**src/rtl/lhd_sched_pkg.sv**
```systemverilog
// lhd_sched_pkg: shared state encoding, default parameters and id sizing for lhd_hash_scheduler
package lhd_sched_pkg;
    typedef enum logic [2:0] {S_IDLE, S_CRST, S_FEED, S_GAP, S_WAIT, S_RESP} sched_state_t;
    localparam int DEF_N_REQ       = 4;
    localparam int DEF_LEN_W       = 16;
    localparam int DEF_RST_CYC     = 2;
    localparam int DEF_GAP_CYC     = 1;
    localparam int DEF_TIMEOUT_CYC = 1024;
    function automatic int ID_W(input int n);
        return (n < 2) ? 1 : $clog2(n);
    endfunction
endpackage

```
**src/rtl/lhd_hash_scheduler_rr_arbiter.sv**
```systemverilog
// rr_arbiter: one-hot pick of the first requester at or after the pointer, cyclically
module rr_arbiter
    import lhd_sched_pkg::*;
#(
    parameter int  N  = DEF_N_REQ,
    localparam int IW = ID_W(N)
) (
    input  logic [N-1:0]  req_i,
    input  logic [IW-1:0] ptr_i,
    output logic [N-1:0]  gnt_o,
    output logic [IW-1:0] id_o
);
    // Scan farthest-first so the candidate nearest the pointer overwrites the rest
    always_comb begin
        gnt_o = '0;
        id_o  = '0;
        for (int k = N - 1; k >= 0; k--) begin
            if (req_i[(int'(ptr_i) + k) % N]) begin
                gnt_o = '0;
                gnt_o[(int'(ptr_i) + k) % N] = 1'b1;
                id_o = IW'((int'(ptr_i) + k) % N);
            end
        end
    end
endmodule

```
**src/rtl/lhd_hash_scheduler.sv**
```systemverilog
// lhd_hash_scheduler: round-robin sharing of one lightHashDES core between N_REQ byte-stream requesters
module lhd_hash_scheduler
    import lhd_sched_pkg::*;
#(
    parameter int  N_REQ       = DEF_N_REQ,
    parameter int  LEN_W       = DEF_LEN_W,
    parameter int  RST_CYC     = DEF_RST_CYC,
    parameter int  GAP_CYC     = DEF_GAP_CYC,
    parameter int  TIMEOUT_CYC = DEF_TIMEOUT_CYC,
    localparam int IW          = ID_W(N_REQ)
) (
    input  logic                   clk,
    input  logic                   rst,
    input  logic [N_REQ-1:0]       req,
    input  logic [N_REQ*LEN_W-1:0] req_len,
    input  logic [N_REQ-1:0]       in_valid,
    input  logic [N_REQ*8-1:0]     in_data,
    output logic [N_REQ-1:0]       in_ready,
    output logic [N_REQ-1:0]       gnt,
    output logic                   core_rst_n,
    output logic                   core_M_valid,
    output logic [7:0]             core_M,
    output logic [63:0]            core_input_length,
    input  logic                   core_hash_ready,
    input  logic [31:0]            core_digest,
    output logic                   rsp_valid,
    input  logic                   rsp_ready,
    output logic [IW-1:0]          rsp_id,
    output logic [31:0]            rsp_digest,
    output logic                   rsp_err,
    output logic                   busy
);
    localparam int TW = $clog2(TIMEOUT_CYC + RST_CYC + GAP_CYC + 1) + 1;

    sched_state_t     state_q, state_d;
    logic [IW-1:0]    ptr_q, id_q, arb_id;
    logic [N_REQ-1:0] gnt_q, arb_gnt;
    logic [LEN_W-1:0] len_q, cnt_q, cnt_inc;
    logic [TW-1:0]    tmr_q;
    logic [7:0]       core_m_q;
    logic [31:0]      rsp_digest_q;
    logic             core_rst_n_q, core_m_valid_q, rsp_err_q, byte_acc;

    rr_arbiter #(.N(N_REQ)) u_arb (
        .req_i (req),
        .ptr_i (ptr_q),
        .gnt_o (arb_gnt),
        .id_o  (arb_id)
    );

    assign byte_acc          = (state_q == S_FEED) && in_valid[id_q];
    assign cnt_inc           = cnt_q + LEN_W'(1);
    assign gnt               = gnt_q;
    assign core_rst_n        = core_rst_n_q;
    assign core_M_valid      = core_m_valid_q;
    assign core_M            = core_m_q;
    assign core_input_length = 64'(len_q);
    assign rsp_id            = id_q;
    assign rsp_digest        = rsp_digest_q;
    assign rsp_err           = rsp_err_q;

    // State register
    always_ff @(posedge clk) begin
        if (rst) state_q <= S_IDLE;
        else     state_q <= state_d;
    end

    // Session sequencing; a zero-length message skips straight from core reset to waiting
    always_comb begin
        state_d = state_q;
        case (state_q)
            S_IDLE: if (|req) state_d = S_CRST;
            S_CRST: if (tmr_q == TW'(RST_CYC - 1)) state_d = (len_q == '0) ? S_WAIT : S_FEED;
            S_FEED: if (byte_acc) state_d = (GAP_CYC > 0) ? S_GAP : ((cnt_inc == len_q) ? S_WAIT : S_FEED);
            S_GAP:  if (tmr_q == TW'(GAP_CYC - 1)) state_d = (cnt_q == len_q) ? S_WAIT : S_FEED;
            S_WAIT: if (core_hash_ready || tmr_q == TW'(TIMEOUT_CYC - 1)) state_d = S_RESP;
            S_RESP: if (rsp_ready) state_d = S_IDLE;
            default: state_d = S_IDLE;
        endcase
    end

    // Outputs decoded straight from the current state
    always_comb begin
        in_ready  = (state_q == S_FEED) ? gnt_q : '0;
        rsp_valid = state_q == S_RESP;
        busy      = state_q != S_IDLE;
    end

    // Session datapath: grant latch, per-state timer, byte pacing and response capture
    always_ff @(posedge clk) begin
        if (rst) begin
            ptr_q          <= '0;
            id_q           <= '0;
            gnt_q          <= '0;
            len_q          <= '0;
            cnt_q          <= '0;
            tmr_q          <= '0;
            core_rst_n_q   <= 1'b0;
            core_m_valid_q <= 1'b0;
            core_m_q       <= '0;
            rsp_digest_q   <= '0;
            rsp_err_q      <= 1'b0;
        end else begin
            core_m_valid_q <= byte_acc;
            tmr_q          <= (state_d != state_q) ? '0 : tmr_q + TW'(1);
            if (state_q == S_IDLE && |req) begin
                gnt_q        <= arb_gnt;
                id_q         <= arb_id;
                len_q        <= req_len[LEN_W*arb_id +: LEN_W];
                cnt_q        <= '0;
                core_rst_n_q <= 1'b0;
            end
            if (state_q == S_CRST && state_d != S_CRST) core_rst_n_q <= 1'b1;
            if (byte_acc) begin
                core_m_q <= in_data[8*id_q +: 8];
                cnt_q    <= cnt_inc;
            end
            if (state_q == S_WAIT && state_d == S_RESP) begin
                rsp_digest_q <= core_hash_ready ? core_digest : '0;
                rsp_err_q    <= !core_hash_ready;
            end
            if (state_q == S_RESP && rsp_ready) begin
                gnt_q <= '0;
                ptr_q <= (id_q == IW'(N_REQ - 1)) ? '0 : id_q + IW'(1);
            end
        end
    end
endmodule

```
**config.mk**
```make
export PLATFORM = asap7
export DESIGN_NAME = lhd_hash_scheduler
export DESIGN_NICKNAME = d
export VERILOG_FILES = /design/src/rtl/lhd_sched_pkg.sv /design/src/rtl/lhd_hash_scheduler_rr_arbiter.sv /design/src/rtl/lhd_hash_scheduler.sv
export SDC_FILE = /design/constraint.sdc
export NUM_CORES = 1
export LEC_CHECK = 0
export BUFFER_PORTS_ARGS = -buffer_cell BUFx4_ASAP7_75t_R
export CAP_MARGIN = 0
export CORE_MARGIN = 3
export CORE_UTILIZATION = 52
export CORNER = BC
export DETAILED_ROUTE_END_ITERATION = 10
export GPL_TIMING_DRIVEN = 0
export PLACE_DENSITY = 0.83
export SLEW_MARGIN = 20
export SYNTH_ARGS = -nofsm -noshare
export SYNTH_HDL_FRONTEND = slang
export SYNTH_SLANG_ARGS = --single-unit
```
**constraint.sdc**
```tcl
# times in ps, capacitances in fF
create_clock -name clk -period 270 [get_ports clk]
set_input_delay 27 -clock clk [delete_from_list [all_inputs] [get_ports clk]]
set_output_delay 27 -clock clk [all_outputs]
set_load 5 [all_outputs]
```
# Word-level counts from Yosys, hierarchy flattened
# Index checks and enable logic that the tools add are counted.
# word_totals
inputBits	140
elab_cells	112
regBits	98
output_inout_bits	119
# classes
shift	2
muxes	45
reduce_logical	23
eq_ne	12
n_lt_le_gt_ge	9
addsub	6
n_bitwise	3
# ops
op	n
$shiftx A64 B7 Y16	1
$mux W16	2
$mux W32	1
$shiftx A32 B6 Y8	1
$mux W3	8
$mux W4	5
$pmux W3 S6	1
$add A16 B1 Y16 const B	1
$eq A16 B16 Y1	1
$logic_not A16 Y1	1
$mux W1	14
$add A12 B1 Y12 const B	1
$eq A12 B1 Y1 const B	1
$eq A12 B10 Y1 const B	1
$logic_not A12 Y1	1
$lt A3 B4 Y1 const B	3
$bmux W1 S2	5
$mux W2	5
$reduce_or A2 Y1	5
$eq A3 B3 Y1 const B	3
$ge A3 B1 Y1 const B	3
$logic_and A1 B1 Y1	9
$demux W1 S2	4
$eq A3 B2 Y1 const B	2
15 further kinds	21

# Depth between registers and ports, before layout
# Gate-level depths: netlist of the first run.
# depth
word_depth	11
mapped_depth	10
mapped_depth_nobuf	6

# Modules after synthesis
# Synthesis of the first run repeated with hierarchy kept, for this count alone.
# unflattened
hier_cells	784
area_unflattened_um2	94.172
# by_module_without_submodules
module	area_each_um2	instances	cells_per_inst
lhd_hash_scheduler	90.527	1	752
rr_arbiter	3.645	1	32

# Worst setup path after synthesis of the first run
# OpenSTA, ideal clock, no wires.
# synth_timing
kind	reg-to-reg
start	register tmr_q[0]
end	register tmr_q[4]
t_arrival_ps	231.8
setup_ps	15.4
path_slack_ps	22.8
stages_incl_launch_ff	10
path_cell_list	DFFHQNx1 BUFx6f OR5x1 BUFx3 OR3x1 OR3x2 AND5x2 XNOR2x1 BUFx6f AND4x2
# synth_via
elab_chain_cells	6
word_cells_on_any_way	11
cone_classes	1 x add/sub; 3 x eq/ne; 4 x mux; 3 x reduce/logical
# synth_lines
element	line	text
start: declaration	lhd_hash_scheduler.sv:39	logic [TW-1:0] tmr_q;
start signal: assignment	lhd_hash_scheduler.sv:105	tmr_q <= (state_d != state_q) ? '0 : tmr_q + TW'(1);
$eq A12 B10 Y1	lhd_hash_scheduler.sv:76	S_WAIT: if (core_hash_ready || tmr_q == TW'(TIMEOUT_CYC - 1)) state_d = S_RESP;
$logic_or A1 B1 Y1	lhd_hash_scheduler.sv:76	
$mux W3	lhd_hash_scheduler.sv:76	
$pmux W3 S6	lhd_hash_scheduler.sv:71	case (state_q)
$ne A3 B3 Y1	lhd_hash_scheduler.sv:105	
$reduce_or A2 Y1 (no source line)	-	
# Parallel ways exist; a longest one is shown, timed or not.
# A chain may end at the register's enable or synchronous reset.

# Final worst setup path of the first run
# layout_timing
start	register tmr_q[0]
end	register tmr_q[8]
# The elaborated chain is that of the path after synthesis.

==> metrics, run 1 <==
Area Growth Syn to Fin 31.51%; result of the run completed; # rows 48; critical path arrival 301 ps; Placeable Area 170.8 sq um; via count 7668; power density over the cells 15780 mW/mm^2; Routed Antenna Nets 0; drt drc 0; clock-pin slew on the worst setup and hold paths 22 ps; vias in the first global route 6842; largest net degree at the start of global routing 16; clock sinks 98; post-DR wirelength/cell 2.345 um; total net switching power 629.1 uW; # IOs 259; sequential share of the synthesized area 31.53%; Synth Instances 798; layout cell share with drive strength beyond 1 45.23%; Worst Tran Pin Value 56.36 ps; Setup-failing EPs final 0; critical path data required time 313 ps; Yosys top cell area share 31.53%; r2r endpoint tmr_q[8]; Die Ht 19.20 um; FF-to-FF setup slack 12 ps; cts bufs inserted 9; htree depth 3; Pre-antenna DRT Iters 4; Final HPWL DP 2298 um; leakage 0.08196 uW; r2r startpoint tmr_q[0]; Slew headroom 82.39%; CTS tree done; antenna cell count 0; Worst Hold Class in -> reg; Final Hold Fails 0; Clock Path Buffers 2; top cells by area, synth DFFHQNx1 32%, BUFx2 7.3%, NAND2x1 7.0%; synthesized area per cell 0.1136 sq um; Chip Width 19.20 um; setup TNS 0 ps; combinational share of power 42.9%; synthesized cell area 90.64 sq um; dpl cell area 116.7 sq um; Post-CTS Hold Fix Bufs 1; CTS Root Buffer Type BUFx4; Design Power 1881 uW; Slew Limit Fails 0; first-pass GRT wire length 3948 um; FF+latch count, synth 98; Max-Cap Viols 0; Final nets 1205; critical path startpoint category register; drt via density 6.576; synth unique cells 35; Post-CTS Setup Repair Bufs 0; Remaining Overflow, GRT 0; total track usage 8.650%; Final Instance Area 119.2 sq um; Crit. End Element register; First DRT Iteration DRCs 249; min cycle time layout 257.9 ps; Min-Delay Startpoint core_digest[16]; Clock Power Share 22.1%; Clock Skews 3.680 ps; Yosys warning count 1; FF-to-FF path depth 9; sw frac 33.45%; RSZ-0062 raised after global routing no; CP max FO 10; total length of routed wires 2734 um; Flop pwr share 35.0%; Clock Latency Late Sink 50 ps; period utilization 95.52%; gpl congestion 0.5686; Max Fclk 3.877 GHz; Yosys top cell by area DFFHQNx1; worst hold path depth 4; PortBufs 208; worst setup path startpoint tmr_q[0]; Initial Utilization 53.08%; maximum VDD drop 4.191 mV; total die area 368.7 sq um; hold-critical path endpoint rsp_digest[16]; PostCTS Resize Cnt 0; internal power 1251 uW; Crit Path Class reg -> reg
==> routing by layer <==
| layer | global-route usage, % | routed length, um | vias up |
|---|---|---|---|
| M1 | - | - | 3092 |
| M2 | 17.91 | 970 | 3867 |
| M3 | 13.35 | 989 | 587 |
| M4 | 8.448 | 586 | 122 |
| M5 | 3.600 | 187 | 0 |
| M6 | 0 | 0 | 0 |
| M7 | 0 | 0 | - |
==> cell families (layout without fill, tap and decap cells) <==
group	count (synthesis)	in the layout	share of synthesized area (%)
simple gates	292	292	29.48
compound gates	172	172	20.88
other cells	1	48	0.04825
buf+inv	211	436	13.80
xor+xnor	24	24	4.263
flops	98	98	31.53
==> sequential cells by signal, summed over array words and instances (netlist names) <==
| name | flops |
|---|---|
| core_M_valid | 1 |
| ptr_q | 2 |
| state_q | 3 |
| len_q | 16 |
| rsp_digest | 32 |
| rsp_id | 2 |
| rsp_err | 1 |
| tmr_q | 12 |
| core_rst_n | 1 |
| gnt | 4 |
| core_M | 8 |
| cnt_q | 16 |
==> synthesized netlist by cell type <==
master / instances
BUFx6f: 2
DFFHQNx1: 98
AO32x1: 2
TIELOx1: 1
AND5x2: 1
AND4x2: 4
OR3x2: 1
AOI21x1: 11
OA21x2: 54
OR3x1: 23
OR5x1: 4
NOR3x1: 1
OA211x2: 25
AND3x1: 64
OAI21x1: 10
AO22x1: 2
OR4x1: 16
BUFx3: 9
XOR2x2: 6
AOI211x1: 11
AND4x1: 9
INVx1: 107
AND2x2: 35
XNOR2x1: 1
NOR2x1: 42
XNOR2x2: 17
AO21x1: 47
AOI221x1: 1
OR2x2: 6
AND5x1: 7
AND3x2: 6
NAND2x1: 73
AO221x1: 9
INVx2: 2
BUFx2: 91
==> metrics by stage <==
step	setup WS, ps	instances	hold slack (ps)	utilization, %
after floorplan	22.83	845	35.53	-
after global placement	11.59	1149	40.21	68.36
after detailed placement	11.19	1149	40.01	68.36
after CTS	13.47	1166	4.616	69.81
after global routing	5.316	1166	3.208	69.81
final	12.09	1166	6.573	69.81
==> final cells by class <==
class | count | area (sq um)
Tap cell | 96 | 2.799
Fill cell | 907 | 51.55
Multi-Input combinational cell | 488 | 49.51
Buffer | 102 | 7.713
Timing Repair Buffer | 209 | 21.30
Clock inverter | 1 | 0.07290
Inverter | 109 | 4.797
Tie cell | 48 | 2.100
Clock buffer | 15 | 2.333
Sequential cell | 98 | 28.58
==> cell usage in the layout (no fill, tap or decap), types with 16 or more instances in the layout <==
| master | instances |
|---|---|
| OA211x2 | 25 |
| NAND2x1 | 73 |
| OR4x1 | 16 |
| OR3x1 | 23 |
| BUFx4 | 217 |
| INVx1 | 107 |
| AO21x1 | 47 |
| TIELOx1 | 48 |
| OA21x2 | 54 |
| AND3x1 | 64 |
| BUFx2 | 93 |
| AND2x2 | 35 |
| NOR2x1 | 42 |
| XNOR2x2 | 17 |
| DFFHQNx1 | 98 |
==> worst max-delay path: stages (launching register included) <==
cell      delay [ps]
DFFHQNx1          40
BUFx6f            18
OR5x1             27
BUFx3             19
OR3x1             28
OR3x2             31
AND5x2            26
XNOR2x1           15
BUFx6f            18
AND4x2            25
==> how the worst max path moves through the flow <==
stage                          end  slack [ps]  cells after the start
after floorplan           tmr_q[4]          23                      9
after global placement    tmr_q[9]          12                      9
after detailed placement  tmr_q[6]          11                      9
after CTS                 tmr_q[9]          13                      9
after global routing      tmr_q[9]           5                      9
final                     tmr_q[8]          12                      9
==> power groups by stage <==
| stage | logic (uW) | clock network (uW) | registers (uW) |
|---|---|---|---|
| 2_1_floorplan | 601 | 0 | 675 |
| 5_1_grt | 840 | 432 | 661 |
| 4_1_cts | 807 | 417 | 658 |
| 3_3_place_gp | 804 | 0 | 680 |
| 3_5_place_dp | 805 | 0 | 680 |
| 6_report | 807 | 415 | 658 |
(Power assumes the default switching activity.)
==> inputs of run 2 (changes only) <==
--- a/config.mk
+++ b/config.mk
@@ -8,11 +8,11 @@
 export BUFFER_PORTS_ARGS = -buffer_cell BUFx4_ASAP7_75t_R
 export CAP_MARGIN = 0
 export CORE_MARGIN = 3
-export CORE_UTILIZATION = 52
+export CORE_UTILIZATION = 34
 export CORNER = BC
+export CTS_CLUSTER_SIZE = 10
 export DETAILED_ROUTE_END_ITERATION = 10
 export GPL_TIMING_DRIVEN = 0
-export PLACE_DENSITY = 0.83
 export SLEW_MARGIN = 20
 export SYNTH_ARGS = -nofsm -noshare
 export SYNTH_HDL_FRONTEND = slang
==> metrics, run 2 (same netlist as run 1, synthesis figures left out) <==
result of the run completed (unchanged); # rows 59 (was 48); critical path startpoint category register (unchanged); drt drc 0 (unchanged); Worst Tran Pin Value 57.49 ps (was 56.36 ps); CTS tree done (unchanged); cts bufs inserted 9 (unchanged); PostCTS Resize Cnt 0 (unchanged); # IOs 259 (unchanged); Clock Path Buffers 2 (unchanged); htree depth 3 (unchanged); vias in the first global route 6852 (was 6842); first-pass GRT wire length 4353 um (was 3948 um); critical path, cell by cell OR5x1 > BUFx3 > OR3x1 > OR3x2 > AND5x2 > XNOR2x1 > BUFx6f > AND4x2 (was BUFx6f > OR5x1 > BUFx3 > OR3x1 > OR3x2 > AND5x2 > XNOR2x1 > BUFx6f > AND4x2); Setup-failing EPs final 0 (unchanged); Chip Width 22.33 um (was 19.20 um); Max Fclk 3.878 GHz (was 3.877 GHz); fin cells 1194 (was 1166); Design Power 1856 uW (was 1881 uW); Crit Path Class reg -> reg (unchanged); CP max FO 10 (unchanged); Slowest-stage cell, CP DFFHQNx1 (unchanged); Initial Utilization 35.01% (was 53.08%); Final nets 1211 (was 1205); critical path arrival 302 ps (was 301 ps); Largest register FFs 32 (unchanged); antenna cell count 0 (unchanged); layout cell share with drive strength beyond 1 45.54% (was 45.23%); pre-CTS setup slack 10.25 ps (was 11.19 ps); FF-to-FF path depth 8 (was 9); max incr delay on CP 50 ps (was 40 ps); Placeable Area 258.9 sq um (was 170.8 sq um); via count 7592 (was 7668); Clock Latency Late Sink 53 ps (was 50 ps); dpl cell area 117.4 sq um (was 116.7 sq um); Area Growth Syn to Fin 33.05% (was 31.51%); PortBufs 208 (unchanged); Slew Limit Fails 0 (unchanged); post-DR wirelength/cell 2.547 um (was 2.345 um); Routed Antenna Nets 0 (unchanged); total length of routed wires 3041 um (was 2734 um); critical path data required time 315 ps (was 313 ps); Remaining Overflow, GRT 0 (unchanged); First DRT Iteration DRCs 156 (was 249); Slew headroom 82.04% (was 82.39%); Final Hold Fails 0 (unchanged); clock-pin slew on the worst setup and hold paths 27 ps (was 22 ps); RSZ-0062 raised after global routing no (unchanged); Post-CTS Setup Repair Bufs 0 (unchanged); period utilization 95.51% (was 95.52%); total track usage 7.065% (was 8.650%); drt via density 6.358 (was 6.576); Pre-antenna DRT Iters 4 (unchanged); Max-Cap Viols 0 (unchanged); Final Worst Setup Slack 12.11 ps (was 12.09 ps); multi-input logic area 49.51 sq um (unchanged); leakage 0.08190 uW (was 0.08196 uW); Min-Delay Startpoint core_digest[19] (was core_digest[16]); FF-to-FF setup slack 12 ps (about the same); Crit. End Element register (unchanged); r2r startpoint tmr_q[2] (was tmr_q[0]); maximum VDD drop 5.143 mV (was 4.191 mV); hold-critical path endpoint rsp_digest[19] (was rsp_digest[16]); Final Instance Area 120.6 sq um (was 119.2 sq um); power density over the cells 15390 mW/mm^2 (was 15780 mW/mm^2); worst hold path depth 4 (unchanged); gpl congestion 0.5221 (was 0.5686); register cell area after layout 28.58 sq um (unchanged); Final HPWL DP 2530 um (was 2298 um); placed cell count 1171 (was 1149); Clock Skews 5.293 ps (was 3.680 ps); r2r endpoint tmr_q[4] (was tmr_q[8]); fillers 1394 (was 907); Die Ht 22.33 um (was 19.20 um); total die area 498.5 sq um (was 368.7 sq um); CTS Root Buffer Type BUFx4 (unchanged); largest net degree at the start of global routing 20 (was 16); most common cell after layout, fill and taps aside BUFx4 (unchanged); clock sinks 98 (unchanged); setup TNS 0 ps (unchanged); Worst Hold Class in -> reg (unchanged); most frequent cells in the layout 217 x BUFx4, 107 x INVx1, 98 x BUFx2, 98 x DFFHQNx1, 73 x NAND2x1 (was 217 x BUFx4, 107 x INVx1, 98 x DFFHQNx1, 93 x BUFx2, 73 x NAND2x1); min cycle time layout 257.9 ps (about the same)
[run 2: worst max path at each step]
| stage | start | endpoint | depth (start not counted) |
|---|---|---|---|
| after floorplan | tmr_q[0] | tmr_q[4] | 9 |
| after global placement | tmr_q[0] | tmr_q[9] | 9 |
| after detailed placement | tmr_q[0] | tmr_q[8] | 9 |
| after CTS | tmr_q[2] | tmr_q[9] | 8 |
| after global routing | tmr_q[0] | tmr_q[4] | 9 |
| final | tmr_q[2] | tmr_q[4] | 8 |
[run 2: worst max-delay path, delay by kind of cell (launching register included)]
kind                   cells  cell delay, ps
XOR/XNOR                   1              15
AND/OR/NAND/NOR            5             144
buffers and inverters      2              37
flip-flops                 1              50
[run 2: cell type report]
type,count,share of cell area [%]
Tap cell,118,2.853
Clock buffer,10,1.124
Sequential cell,98,23.69
Timing Repair Buffer,215,18.02
Multi-Input combinational cell,488,41.05
Inverter,109,3.977
Buffer,102,6.395
Clock inverter,6,1.136
Tie cell,48,1.741
[run 2: through the flow]
stage               util, %  hold WS, ps
floorplan                 -        35.53
global placement      45.33        40.27
detailed placement    45.33        40.21
CTS                   46.41       0.6826
global route          46.58     0.004510
finish                46.58        3.206
[run 2: per-layer routing]
| metal | vias up | global-route usage, % | routed length (um) |
|---|---|---|---|
| M7 | - | 0 | 0 |
| M6 | 0 | 0 | 0 |
| M5 | 2 | 2.900 | 178 |
| M4 | 109 | 7.041 | 606 |
| M3 | 480 | 10.46 | 1067 |
| M2 | 3897 | 15.05 | 1189 |
| M1 | 3104 | - | - |
[run 2: power breakdown]
group / total (uW) / internal (uW) / leakage, uW / switching, uW
clock: 384 / 154 / 0.00177 / 229
sequential: 658 / 621 / 0.0161 / 37.2
combinational: 814 / 405 / 0.0640 / 409
[run 2: what timing repair did]
item	CTS	global route
hold buffers	1	6
endpoints found under the setup margin	0	0
endpoints found under the hold margin	1	6
==> inputs of run 3 (changes only) <==
--- a/config.mk
+++ b/config.mk
@@ -5,6 +5,7 @@
 export SDC_FILE = /design/constraint.sdc
 export NUM_CORES = 1
 export LEC_CHECK = 0
+export ABC_AREA = 1
 export BUFFER_PORTS_ARGS = -buffer_cell BUFx4_ASAP7_75t_R
 export CAP_MARGIN = 0
 export CORE_MARGIN = 3
==> metrics, run 3 <==
CTS tree done (unchanged); Crit Path Class reg -> reg (unchanged); Slew Limit Fails 0 (unchanged); Top FF cell, synth DFFHQNx1 (unchanged); FF-to-FF path depth 13 (was 8); placed cell count 1225 (was 1171); antenna cell count 0 (unchanged); Worst Hold Class in -> reg (unchanged); Clock Latency Late Sink 52 ps (was 53 ps); top cell family by delay on the critical path compound AO/OA/AOI/OAI gates (was simple AND/OR/NAND/NOR gates); first-pass GRT wire length 4468 um (was 4353 um); Synth Instances 849 (was 798); CP max FO 10 (unchanged); setup TNS 0 ps (unchanged); htree depth 3 (unchanged); r2r endpoint len_q[15] (was tmr_q[4]); synth unique cells 36 (was 35); M2 Wirelength 1133 um (was 1189 um); CTS Root Buffer Type BUFx4 (unchanged); Final HPWL DP 2577 um (was 2530 um); WL M3 1239 um (was 1067 um); Worst Tran Pin Value 70.42 ps (was 57.49 ps); count leader, synth INVx1 (unchanged); Placeable Area 277.5 sq um (was 258.9 sq um); RSZ-0062 raised after global routing no (unchanged); Crit. End Element register (unchanged); Slowest-stage cell, CP DFFHQNx2 (was DFFHQNx1); Yosys top cell area share 29.35% (was 31.53%); worst path bufs/invs 4 (was 2); critical path startpoint category register (unchanged); Final Hold Fails 0 (unchanged); most frequent cells in the layout 216 x BUFx4, 139 x INVx1, 96 x DFFHQNx1, 83 x BUFx2, 76 x AND2x2 (was 217 x BUFx4, 107 x INVx1, 98 x BUFx2, 98 x DFFHQNx1, 73 x NAND2x1); drt via density 6.264 (was 6.358); Max-Cap Viols 0 (unchanged); layout cell share with drive strength beyond 1 44.34% (was 45.54%); min cycle time layout 260.6 ps (was 257.9 ps); Max Fclk 3.837 GHz (was 3.878 GHz); drt drc 0 (unchanged); synth cell count leaders 139 x INVx1, 98 x DFFHQNx1, 82 x BUFx2, 76 x AND2x2, 67 x AOI21x1 (was 107 x INVx1, 98 x DFFHQNx1, 91 x BUFx2, 73 x NAND2x1, 64 x AND3x1); fraction of registers with async set/reset 0% (unchanged); Initial Utilization 35.09% (was 35.01%); Worst path most repeated cell AOI21x1; # IOs 259 (unchanged); FF-to-FF setup slack 9 ps (was 12 ps); FF+latch count, synth 98 (unchanged); largest net degree at the start of global routing 18 (was 20); top cells by area, synth DFFHQNx1 29%, AOI21x1 8.0%, AND2x2 6.8% (was DFFHQNx1 32%, BUFx2 7.3%, NAND2x1 7.0%); cts bufs inserted 9 (unchanged); leakage 0.08539 uW (was 0.08190 uW); Slew headroom 77.99% (was 82.04%); max incr delay on CP 53 ps (was 50 ps); Final nets 1266 (was 1211); Largest register FFs 32 (unchanged); PortBufs 207 (was 208); Area Growth Syn to Fin 31.85% (was 33.05%); total length of routed wires 3059 um (was 3041 um); clock-pin slew on the worst setup and hold paths 24 ps (was 27 ps); worst hold path depth 3 (was 4); Pre-antenna DRT Iters 4 (unchanged); Clock Path Buffers 2 (unchanged); Chip Width 22.92 um (was 22.33 um); routed wl M4 418 um (was 606 um); critical path, cell by cell INVx2 > BUFx6f > NAND2x1 > AOI21x1 > NOR2x2 > NAND2x2 > INVx1 > OAI21x1 > NAND2x2 > BUFx6f > AOI21x1 > AOI21x1 > AOI21x1 (was OR5x1 > BUFx3 > OR3x1 > OR3x2 > AND5x2 > XNOR2x1 > BUFx6f > AND4x2); result of the run completed (unchanged); clock sinks 98 (unchanged); First DRT Iteration DRCs 71 (was 156); period utilization 96.52% (was 95.51%); total track usage 6.872% (was 7.065%); most common cell after layout, fill and taps aside BUFx4 (unchanged); Hold WS 4.389 ps (was 3.206 ps); hold-critical path endpoint len_q[2] (was rsp_digest[19]); Yosys top cell by area DFFHQNx1 (unchanged); critical path arrival 303 ps (was 302 ps); fin cells 1252 (was 1194); maximum VDD drop 4.219 mV (was 5.143 mV); vias in the first global route 7458 (was 6852); Remaining Overflow, GRT 0 (unchanged); synthesized area per cell 0.1147 sq um (was 0.1136 sq um); via count 7843 (was 7592); synthesized cell area 97.37 sq um (was 90.64 sq um); Setup-failing EPs final 0 (unchanged); Yosys warning count 1 (unchanged); critical path data required time 313 ps (was 315 ps); r2r startpoint ptr_q[0] (was tmr_q[2]); # rows 61 (was 59); Routed Antenna Nets 0 (unchanged); power density over the cells 21290 mW/mm^2 (was 15390 mW/mm^2); gpl congestion 0.5363 (was 0.5221); post-DR wirelength/cell 2.443 um (was 2.547 um); total die area 525.4 sq um (was 498.5 sq um); sequential share of the synthesized area 29.35% (was 31.53%); Die Ht 22.92 um (was 22.33 um); Min-Delay Startpoint rst (was core_digest[19]); Clock Skews 4.651 ps (was 5.293 ps)
## run 3: changes by cell type after synthesis, moves of 16 or more
cell | before | now
OR3x1 | 23 | 1
AOI21x1 | 11 | 67
OAI21x1 | 10 | 26
AND2x2 | 35 | 76
AND3x1 | 64 | 24
INVx1 | 107 | 139
AO22x1 | 2 | 34
OA21x2 | 54 | 22
NAND2x1 | 73 | 51
## run 3: power breakdown
group / total, uW / switching [uW] / leakage, uW / internal (uW)
logic: 1480 / 806 / 0.0669 / 677
clock network: 452 / 213 / 0.00235 / 239
registers: 798 / 93.4 / 0.0162 / 704
## run 3: area by class of cell
cell class	instances	area (sq um)
fill	1519	149.1
sequential	98	28.61
tie	48	2.100
clock buffer	12	2.231
inverter	143	6.313
multi-input combinational	517	55.58
timing repair buffer	219	22.28
buffer	90	6.940
tap	122	3.558
clock inverter	3	0.7727
## run 3: worst max path at each step
stage | depth (start not counted) | from | slack, ps | endpoint
3_3_place_gp | 12 | ptr_q[0] | -2 | len_q[1]
6_report | 13 | ptr_q[0] | 9 | len_q[15]
5_1_grt | 13 | ptr_q[0] | 0.03 | len_q[15]
4_1_cts | 13 | ptr_q[0] | 2 | len_q[15]
2_1_floorplan | 13 | ptr_q[0] | 22 | len_q[13]
3_5_place_dp | 13 | ptr_q[0] | -4 | len_q[15]
## run 3: cells by family after synthesis
group	Yosys count	share of synthesized area [%]
buf+inv	233	13.52
simple gates	258	25.41
xor+xnor	25	4.118
flops	98	29.35
compound gates	234	27.55
other cells	1	0.04492
## run 3: through the flow
step / utilization [%] / area [sq um] / total power (uW) / setup WS (ps)
finish: 46.26 / 128.4 / 2733 / 9.384
floorplan: - / 99.42 / 1913 / 22.21
CTS: 45.86 / 127.3 / 2725 / 1.602
global route: 46.26 / 128.4 / 2832 / 0.02537
detailed placement: 44.72 / 124.1 / 2286 / -4.211
global placement: 44.72 / 124.1 / 2284 / -2.446
## run 3: repair_timing
action                     CTS  global route
gates resized for setup      4             1
setup endpoints to repair    9            15
hold buffers                 1             0
pin swaps                    1             3
hold endpoints to repair     1             0
setup buffers                0            11
## run 3: metal layers
layer  GRT usage [%]  vias to the layer above  share of wire [%]
M7                 0                        -                  0
M6                 0                        0                  0
M5             3.533                        0                8.7
M4             4.835                      153                 14
M3             11.98                      426                 41
M2             13.72                     4047                 37
M1                 -                     3217                  -
## run 3: tightest hold or removal path, stage by stage
cell and delay [ps]:
BUFx2 21, AO21x1 15, AOI21x1 5
